`src/rtl/keypad_entry.sv`:
```
// Microwave keypad receive path: debounces a one-hot keypad, encodes the digit to BCD
// and shifts accepted digits into a 3-digit M:SS entry register.
module keypad_entry #(
  parameter int DEBOUNCE_CYCLES = 4,
  parameter int CNT_W           = 16
) (
  input  logic       clock,
  input  logic       resetn,
  input  logic [9:0] keypad,
  input  logic       clearn,
  input  logic       load_en,
  output logic       key_valid,
  output logic [3:0] key_code,
  output logic [3:0] digit_mins,
  output logic [3:0] digit_tens,
  output logic [3:0] digit_ones,
  output logic       entry_nonzero
);

  typedef enum logic [1:0] {IDLE, DEBOUNCE, HELD, RELEASE} state_t;

  localparam logic [CNT_W-1:0] CNT_LAST = CNT_W'(DEBOUNCE_CYCLES - 1);

  state_t           state;
  logic [CNT_W-1:0] cnt;
  logic [9:0]       pattern;

  logic       is_onehot;
  logic [3:0] enc;
  logic       accept;
  logic [3:0] nxt_mins, nxt_tens, nxt_ones;

  always_comb begin
    is_onehot = (keypad != '0) && ((keypad & (keypad - 10'd1)) == '0);
    enc = '0;
    for (int i = 0; i < 10; i++)
      if (keypad[i]) enc = 4'(i);
  end

  assign accept = (state == DEBOUNCE) && (keypad == pattern) && (cnt == CNT_LAST);

  // Clear overrides a same-edge shift; the key is still reported as accepted.
  always_comb begin
    nxt_mins = digit_mins;
    nxt_tens = digit_tens;
    nxt_ones = digit_ones;
    if (accept && load_en) begin
      nxt_mins = digit_tens;
      nxt_tens = digit_ones;
      nxt_ones = enc;
    end
    if (!clearn) begin
      nxt_mins = '0;
      nxt_tens = '0;
      nxt_ones = '0;
    end
  end

  always_ff @(posedge clock or negedge resetn) begin
    if (!resetn) begin
      state         <= IDLE;
      cnt           <= '0;
      pattern       <= '0;
      key_valid     <= 1'b0;
      key_code      <= '0;
      digit_mins    <= '0;
      digit_tens    <= '0;
      digit_ones    <= '0;
      entry_nonzero <= 1'b0;
    end else begin
      key_valid     <= accept && load_en;
      if (accept) key_code <= enc;
      digit_mins    <= nxt_mins;
      digit_tens    <= nxt_tens;
      digit_ones    <= nxt_ones;
      entry_nonzero <= |{nxt_mins, nxt_tens, nxt_ones};
      case (state)
        IDLE:
          if (is_onehot) begin
            pattern <= keypad;
            cnt     <= CNT_W'(1);
            state   <= DEBOUNCE;
          end
        DEBOUNCE:
          if (keypad != pattern) begin
            cnt   <= '0;
            state <= IDLE;
          end else if (cnt == CNT_LAST) begin
            cnt   <= '0;
            state <= HELD;
          end else begin
            cnt <= cnt + CNT_W'(1);
          end
        HELD:
          // Extra or changed keys are ignored until the pad is fully released.
          if (keypad == '0) begin
            cnt   <= CNT_W'(1);
            state <= RELEASE;
          end
        RELEASE:
          if (keypad != '0) begin
            cnt   <= '0;
            state <= HELD;
          end else if (cnt == CNT_LAST) begin
            cnt   <= '0;
            state <= IDLE;
          end else begin
            cnt <= cnt + CNT_W'(1);
          end
        default: state <= IDLE;
      endcase
    end
  end

endmodule
```
`config.mk`:
```
export PLATFORM = ihp-sg13g2
export DESIGN_NAME = keypad_entry
export DESIGN_NICKNAME = d
export VERILOG_FILES = /design/src/rtl/keypad_entry.sv
export SDC_FILE = /design/constraint.sdc
export NUM_CORES = 1
export LEC_CHECK = 0
export BUFFER_PORTS_ARGS = -buffer_cell sg13g2_buf_2
export CAP_MARGIN = 15
export CORE_MARGIN = 20
export CORE_UTILIZATION = 45
export DETAILED_ROUTE_END_ITERATION = 16
export PLACE_DENSITY_LB_ADDON = 0.3
export SYNTH_ARGS = -nofsm -noshare
export SYNTH_HDL_FRONTEND = slang
export SYNTH_SLANG_ARGS = --single-unit
```
`constraint.sdc`:
```
create_clock -name clock -period 2.1 [get_ports clock]
set_input_delay 0.105 -clock clock [delete_from_list [all_inputs] [get_ports clock]]
set_output_delay 0.105 -clock clock [all_outputs]
set_load 0.02 [all_outputs]
```
==> flow_metrics.env, run 1 <==
export IMPL_reg2regPathDepth=7
export IMPL_core_area_mm2=0.00991
export IMPL_ir_drop_mv=4.03
export IMPL_post_cts_setup_buffers=0
export IMPL_rsz0062_at_grt="no"
export IMPL_holdCritPathClass="in -> async"
export IMPL_arrival_ps=1650
export IMPL_syn_area_mm2=0.00461
export IMPL_dp_hpwl_um=6290
export IMPL_crit_chain="nor4_1 -> nand3_1 -> nor3_1 -> and3_1 -> buf_1 -> nand2_1 -> a21oi_1"
export IMPL_layout_drive_gt1_share=0.128
export IMPL_max_freq_mhz=648
export IMPL_criticalPathCategory="reg -> reg"
export IMPL_cts_root_buf="buf_4"
export IMPL_clkTransAtPathRegs_ps=50
export IMPL_hold_violations=0
export IMPL_fillers=588
export IMPL_synth_fp_nets=299
export IMPL_wl_metal2_um=4530
export IMPL_worstMarginPinSlew_ps=413
export IMPL_io_buffers=31
export IMPL_grtUsageTotal=0.0583
export IMPL_status="finished clean"
export IMPL_crit_family="simple AND/OR/NAND/NOR gates"
export IMPL_cts_sinks=46
export IMPL_synth_cell_type_count=28
export IMPL_total_power_mw=1.94
export IMPL_rrSetupSlack_ps=560
export IMPL_cts_buffer_depth=2
export IMPL_wl_metal3_um=3580
export IMPL_ys_ff_latch=46
export IMPL_p_leak_nw=324
export IMPL_synth_seq_area_share=0.489
export IMPL_drtAntennaViolNets=0
export IMPL_dp_slack_ps=429
export IMPL_dieArea_mm2=0.0199
export IMPL_tns_ps=0
export IMPL_ioPinCount=32
export IMPL_hold_ws_ps=107
export IMPL_dr_pass1_iters=4
export IMPL_drv_fanout=0
export IMPL_dpl_cell_area_mm2=0.00487
export IMPL_syn_inst=285
export IMPL_maxCapViolCount=0
export IMPL_crit_fanout=8
export IMPL_setup_worst_path_start="cnt[8]$_DFFE_PN0P_"
export IMPL_powerDensity_mw_per_mm2=386
export IMPL_syn_area_per_cell_um2=16.2
export IMPL_yosys_warnings=1
export IMPL_cts_hold_buffers=0
export IMPL_vias=2093
export IMPL_setup_violations=0
export IMPL_dr_wl_metal4_um=71
export IMPL_first_global_vias=2155
export IMPL_syn_to_final_growth_pct=8.86
export IMPL_period_share=0.735
export IMPL_cts_resized=0
export IMPL_r2r_start="cnt[8]$_DFFE_PN0P_"
export IMPL_h_tree_depth=3
export IMPL_clock_latency_ps=230
export IMPL_viasPerCell=6.36
export IMPL_fin_area_mm2=0.00502
export IMPL_fin_ws_ps=556
export IMPL_path_depth=7
export IMPL_crit_path_start_kind="flop"
export IMPL_cp_required_ps=2210
export IMPL_start_util=0.465
export IMPL_finalClockSkew_ps=5.91
export IMPL_die_w_um=141
export IMPL_overflow=0
export IMPL_slowest_delay_ps=250
export IMPL_gp_congestion=0.493
export IMPL_grt_max_degree=9
export IMPL_critPathBufInv=1
export IMPL_max_slew_margin=0.835
export IMPL_die_h_um=141
export IMPL_cp_slowest_cell="dfrbpq_1"
export IMPL_drc=0
export IMPL_post_drt_wl_per_cell_um=24.9
export IMPL_drt_iter0_markers=117
export IMPL_regArea_mm2=0.00225
export IMPL_end_kind="flop"
export IMPL_cp_endpoint="digit_tens[3]$_DFF_PN0_"
export IMPL_row_count=26
export IMPL_tap_cells=0
export IMPL_cts_tree="built"
export IMPL_fin_nets=343
export IMPL_cts_made_buffers=9
export IMPL_antenna_cells=0
export IMPL_grt_pass1_wl_um=13000
export IMPL_multiInputGateArea_mm2=0.00214
export IMPL_totalWireLength_um=8200
export IMPL_period_minus_slack_ps=1540
export IMPL_rr_endpoint="digit_tens[3]$_DFF_PN0_"
export IMPL_antenna_found_initial=0
export IMPL_finalMaxSlewViolations=0
-- per-stage QoR --
stage                      util  instances
after detailed placement  0.492        318
after global routing      0.506        329
after floorplan               -        285
final                     0.506        329
after global placement    0.492        318
after CTS                 0.506        329
-- cell usage after synthesis (all sizes together) --
cell    number  area (um2)
a21o        10         127
a21oi       23         209
a221oi       1        14.5
a22oi        2        21.7
and2         8        72.6
and3         2        25.4
and4         4        58.1
buf         12         116
dfrbpq      46        2250
inv         18        98.0
mux2        16         290
nand2       35         254
nand2b       8        72.6
nand3        6        54.4
nand4        7        76.2
nor2        19         138
nor2b        4        36.3
nor3        12         123
nor4        11         120
o21ai       23         209
or2          4        36.3
or3          1        12.7
xnor2        2        29.0
xor2        11         160
-- flip-flops by register name, summed over array words and instances, names as in the netlist --
name           count
pattern           10
digit_mins         4
key_valid          1
entry_nonzero      1
state              2
key_code           4
cnt               16
digit_ones         4
digit_tens         4
-- report_power, final --
group | internal, mW | switching (mW)
combinational | 0.0888 | 0.131
clock | 0.160 | 0.193
sequential | 1.30 | 0.0591
-- per-layer routing --
metal / vias up / GRT usage / share of wire
Metal5: - / 0 / 0.0013
Metal1: 1112 / - / -
Metal4: 2 / 0 / 0.0087
Metal3: 22 / 0.0900 / 0.44
Metal2: 957 / 0.151 / 0.55
-- cells in the final DEF (no fill, tap or decap), types with 6 or more instances in the layout --
cell type  instances
nand3_1            6
nand4_1            7
a21o_1            10
and2_1             8
nor4_1            11
nor2_1            19
buf_4              9
a21oi_1           23
xor2_1            11
buf_2             31
dfrbpq_1          46
nand2_1           35
buf_1             14
nor3_1            10
mux2_1            16
inv_1             20
o21ai_1           23
nand2b_1           8
-- final cells by class --
type	count	share of cell area
Clock buffer	9	0.0260
Timing Repair Buffer	45	0.0763
Sequential cell	46	0.449
Inverter	18	0.0195
Clock inverter	2	0.00217
Multi-Input combinational cell	209	0.427
-- worst min path at each step --
stage | start | endpoint | slack, ps | cells after the start
CTS | keypad[0] | pattern[0]$_DFFE_PN0P_ | 100 | 2
floorplan | resetn | cnt[0]$_DFFE_PN0P_ | 200 | 0
global route | keypad[0] | pattern[0]$_DFFE_PN0P_ | 90 | 2
finish | resetn | pattern[8]$_DFFE_PN0P_ | 110 | 1
detailed placement | digit_mins[2]$_DFF_PN0_ | digit_mins[2]$_DFF_PN0_ | 300 | 2
global placement | digit_mins[2]$_DFF_PN0_ | digit_mins[2]$_DFF_PN0_ | 300 | 2
-- kinds of logic (layout without fill, tap and decap cells) --
family                 Yosys count  after routing  share of synthesized area
flip-flops                      46             46                      0.489
buffers and inverters           30             74                     0.0465
AO/OA/AOI/OAI                   59             59                      0.126
XOR/XNOR                        13             13                     0.0410
multiplexers                    16             16                     0.0630
AND/OR/NAND/NOR                121            121                      0.234
Note: power is estimated with default switching activity, not from simulation.
==> run 2: changes to the inputs <==
- clock period: 2.1 -> 1.59 ns (I/O delays scaled with it)
==> run 2 against run 1 <==
Design area up 2.2%. Die area unchanged. Non-clock buffer count up 11. Final cell count up 3.3%. Worst hold slack worse by 52 ps. Worst setup slack worse by 390 ps. Sequential cell count unchanged. Clock power up 34%. Sequential power up 32%. Critical path type unchanged. Highest routed layer is now Metal4.
==> flow_metrics.env, run 2 (synthesized netlist as in run 1, its figures left out) <==
export IMPL_status="finished clean"
export IMPL_h_tree_depth=3
export IMPL_clkTransAtPathRegs_ps=50
export IMPL_syn_to_final_growth_pct=11.3
export IMPL_dp_hpwl_um=6290
export IMPL_hold_violations=0
export IMPL_cts_made_buffers=9
export IMPL_cp_required_ps=1700
export IMPL_drv_fanout=0
export IMPL_regMostFlops="cnt"
export IMPL_max_freq_mhz=704
export IMPL_gp_congestion=0.491
export IMPL_crit_fanout=8
export IMPL_fin_area_mm2=0.00513
export IMPL_worstMarginPinSlew_ps=320
export IMPL_cp_slowest_cell="dfrbpq_1"
export IMPL_stdcell_count=340
export IMPL_clock_latency_ps=240
export IMPL_drt_iter0_markers=111
export IMPL_cts_buffer_depth=2
export IMPL_io_buffers=31
export IMPL_placedCellCount=327
export IMPL_viasPerCell=6.18
export IMPL_crit_chain="nand2b_1 -> nor4_1 -> and4_1 -> nand3_1 -> buf_1 -> buf_1 -> nand2_1 -> a21oi_1"
export IMPL_grt_max_degree=9
export IMPL_period_minus_slack_ps=1420
export IMPL_arrival_ps=1530
export IMPL_start_util=0.465
export IMPL_die_h_um=141
export IMPL_period_share=0.894
export IMPL_antenna_cells=0
export IMPL_setup_violations=0
export IMPL_dpl_cell_area_mm2=0.00494
export IMPL_layout_drive_gt1_share=0.141
export IMPL_final_util=0.517
export IMPL_post_drt_wl_per_cell_um=24.3
export IMPL_first_global_vias=2175
export IMPL_dr_pass1_iters=4
export IMPL_setup_worst_path_start="state[0]$_DFFE_PN0P_"
export IMPL_p_leak_nw=316
export IMPL_largest_reg_flops=16
export IMPL_tns_ps=0
export IMPL_crit_top_cell="buf_1"
export IMPL_holdCritPathClass="in -> async"
export IMPL_maxCapViolCount=0
export IMPL_cts_sinks=46
export IMPL_fin_nets=354
export IMPL_total_power_mw=2.61
export IMPL_max_slew_margin=0.873
export IMPL_fin_ws_ps=169
export IMPL_hold_ws_ps=54.8
export IMPL_grtUsageTotal=0.0594
export IMPL_finalClockSkew_ps=5.52
export IMPL_critPathBufInv=2
export IMPL_end_kind="flop"
export IMPL_dieArea_mm2=0.0199
export IMPL_fillers=589
export IMPL_drc=0
export IMPL_dp_slack_ps=65.0
export IMPL_crit_path_start_kind="flop"
export IMPL_ioPinCount=32
export IMPL_tap_cells=0
export IMPL_totalWireLength_um=8270
export IMPL_regArea_mm2=0.00225
export IMPL_finalMaxSlewViolations=0
export IMPL_row_count=26
export IMPL_drtAntennaViolNets=0
export IMPL_r2r_start="state[0]$_DFFE_PN0P_"
export IMPL_overflow=0
export IMPL_cts_tree="built"
export IMPL_cts_root_buf="buf_4"
export IMPL_vias=2101
export IMPL_criticalPathCategory="reg -> reg"
export IMPL_final_cell_mix="46 x dfrbpq_1, 35 x nand2_1, 34 x buf_2"
export IMPL_ir_drop_mv=3.15
export IMPL_layout_commonest_cell="dfrbpq_1"
export IMPL_core_area_mm2=0.00991
export IMPL_die_w_um=141
export IMPL_antenna_found_initial=0
export IMPL_reg_top3="cnt (16), pattern (10)"
export IMPL_crit_family="simple AND/OR/NAND/NOR gates"
export IMPL_rsz0062_at_grt="no"
export IMPL_grt_pass1_wl_um=13300
export IMPL_powerDensity_mw_per_mm2=508
export IMPL_multiInputGateArea_mm2=0.00216
export IMPL_slowest_delay_ps=250
[run 2: changes by cell type in the layout (fill, tap and decap cells not counted), sizes merged]
| cell | before | now |
|---|---|---|
| buf | 54 | 65 |
[run 2: report_power, final]
part | internal [mW] | switching (mW) | total (mW)
sequential | 1.72 | 0.0729 | 1.79
combinational | 0.138 | 0.198 | 0.336
clock | 0.212 | 0.263 | 0.476
[run 2: cell type report]
class	instances	share of cell area
Clock inverter	2	0.00212
Timing Repair Buffer	56	0.0913
Multi-Input combinational cell	209	0.422
Clock buffer	9	0.0255
Sequential cell	46	0.440
Inverter	18	0.0191
[run 2: worst paths after layout]
| kind | end | cells after the start | slack (ps) |
|---|---|---|---|
| min in group clock | pattern[0]$_DFFE_PN0P_ | 2 | 70 |
| setup reg to reg | digit_mins[0]$_DFF_PN0_ | 8 | 170 |
| hold / removal | key_code[1]$_DFFE_PN0P_ | 1 | 50 |
| max in group asynchronous | cnt[9]$_DFFE_PN0P_ | 3 | 1030 |
| hold reg to reg | digit_mins[2]$_DFF_PN0_ | 2 | 310 |
| setup / recovery | digit_mins[0]$_DFF_PN0_ | 8 | 170 |
[run 2: repair_timing]
action                     CTS  global route
hold endpoints to repair     0             0
setup endpoints to repair    0             7
resized for setup            0             3
hold buffers                 0             0
setup buffers                0             2
[run 2: layer usage]
layer / vias up / GRT usage / routed length, um
Metal2: 948 / 0.155 / 4430
Metal3: 19 / 0.0909 / 3690
Metal4: 0 / 0 / 154
Metal5: - / 0 / 0
Metal1: 1134 / - / -
==> run 3: changes to the inputs <==
- PLACE_DENSITY: not set -> 0.74
- PLACE_DENSITY_LB_ADDON: 0.3 -> not set
==> run 3 against run 2 <==
Largest power group unchanged. Critical path depth down 1. Worst hold slack improved by 23 ps. Design area decreased by 0.99%. Count of clock-buffer cells in the layout stayed put. Non-clock buffer count decreased by 4. Register-to-register slack is essentially flat. Wire length shrank 1.2%. Clock skew grew 1.7 ps. Via count increased by 1.7%. Worst setup slack lost 13 ps. First-iteration DRC count grew 9.0%.
==> flow_metrics.env, run 3 (synthesized netlist as in run 1, its figures left out) <==
export IMPL_status="finished clean"
export IMPL_reg_top3="cnt (16), pattern (10)"
export IMPL_regMostFlops="cnt"
export IMPL_criticalPathCategory="reg -> reg"
export IMPL_row_count=26
export IMPL_hold_violations=0
export IMPL_end_kind="flop"
export IMPL_cts_tree="built"
export IMPL_period_share=0.902
export IMPL_holdCritPathClass="in -> async"
export IMPL_setup_violations=0
export IMPL_fin_area_mm2=0.00507
export IMPL_cts_root_buf="buf_4"
export IMPL_dr_pass1_iters=4
export IMPL_final_cell_mix="46 x dfrbpq_1, 35 x nand2_1, 32 x buf_2"
export IMPL_finalMaxSlewViolations=0
export IMPL_cts_sinks=46
export IMPL_core_area_mm2=0.00991
export IMPL_p_leak_nw=325
export IMPL_layout_drive_gt1_share=0.131
export IMPL_drc=0
export IMPL_drv_fanout=0
export IMPL_rsz0062_at_grt="no"
export IMPL_cts_made_buffers=9
export IMPL_dp_hpwl_um=6150
export IMPL_fin_nets=350
export IMPL_cp_required_ps=1690
export IMPL_post_drt_wl_per_cell_um=24.3
export IMPL_crit_path_start_kind="flop"
export IMPL_overflow=0
export IMPL_clock_latency_ps=230
export IMPL_die_h_um=141
export IMPL_start_util=0.465
export IMPL_max_slew_margin=0.877
export IMPL_viasPerCell=6.36
export IMPL_first_global_vias=2133
export IMPL_arrival_ps=1530
export IMPL_total_power_mw=2.56
export IMPL_grt_max_degree=9
export IMPL_dpl_cell_area_mm2=0.00492
export IMPL_h_tree_depth=3
export IMPL_dieArea_mm2=0.0199
export IMPL_syn_to_final_growth_pct=10.2
export IMPL_ioPinCount=32
export IMPL_gp_congestion=0.511
export IMPL_clkTransAtPathRegs_ps=50
export IMPL_finalClockSkew_ps=7.24
export IMPL_reg2regPathDepth=7
export IMPL_drtAntennaViolNets=0
export IMPL_final_util=0.512
export IMPL_crit_fanout=7
export IMPL_totalWireLength_um=8170
export IMPL_drt_iter0_markers=121
export IMPL_layout_commonest_cell="dfrbpq_1"
export IMPL_io_buffers=31
export IMPL_die_w_um=141
export IMPL_vias=2137
export IMPL_antenna_cells=0
export IMPL_maxCapViolCount=0
export IMPL_ir_drop_mv=2.89
export IMPL_cts_buffer_depth=2
export IMPL_tns_ps=0
export IMPL_tap_cells=0
export IMPL_largest_reg_flops=16
export IMPL_period_minus_slack_ps=1430
export IMPL_worstMarginPinSlew_ps=309
export IMPL_grt_pass1_wl_um=13000
export IMPL_grtUsageTotal=0.0576
export IMPL_antenna_found_initial=0
export IMPL_powerDensity_mw_per_mm2=505
export IMPL_max_freq_mhz=697
## run 3: metal layers
layer / wire [um] / vias to the layer above / global-route usage
Metal1: - / 1121 / -
Metal2: 4710 / 994 / 0.149
Metal3: 3390 / 22 / 0.0891
Metal4: 75 / 0 / 0
Metal5: 0 / - / 0
## run 3: critical path: stages (launching register included)
cell      delay [ps]
dfrbpq_1         250
nand2b_1         100
nor4_1           200
and4_1           250
and3_1           200
buf_1            140
nand2_1           70
a21oi_1           80
## run 3: repair_timing
action / CTS / global route
setup buffers: 0 / 1
hold buffers: 0 / 0
gates resized for setup: 0 / 0
setup endpoints to repair: 0 / 5
## run 3: worst paths after layout
kind | start | to | slack (ps)
setup / recovery | state[0]$_DFFE_PN0P_ | digit_tens[3]$_DFF_PN0_ | 160
hold / removal | resetn | digit_tens[1]$_DFF_PN0_ | 80
setup reg to reg | state[0]$_DFFE_PN0P_ | digit_tens[3]$_DFF_PN0_ | 160
hold reg to reg | digit_mins[3]$_DFF_PN0_ | digit_mins[3]$_DFF_PN0_ | 310
max in group asynchronous | resetn | cnt[12]$_DFFE_PN0P_ | 1020
min in group clock | keypad[0] | pattern[0]$_DFFE_PN0P_ | 80
## run 3: cell type report
cell class | instances | area (um2)
clock buffers | 9 | 131
clock inverters | 2 | 10.9
fillers | 563 | 4830
inverters | 18 | 98.0
multi-input cells | 209 | 2140
flip-flops and latches | 46 | 2250
repair buffers | 52 | 443
## run 3: stage by stage
| stage | worst slack, ps | cells | hold slack, ps |
|---|---|---|---|
| CTS | 99.4 | 335 | 68.2 |
| finish | 156 | 336 | 77.8 |
| detailed placement | 101 | 324 | 303 |
| global placement | 117 | 324 | 302 |
| floorplan | 385 | 285 | 177 |
| global route | 65.9 | 336 | 67.0 |
## run 3: power by group
group / internal, mW / switching (mW) / total, mW
combinational: 0.120 / 0.182 / 0.302
sequential: 1.72 / 0.0728 / 1.79
clock: 0.212 / 0.255 / 0.467
total: 2.05 / 0.510 / 2.56
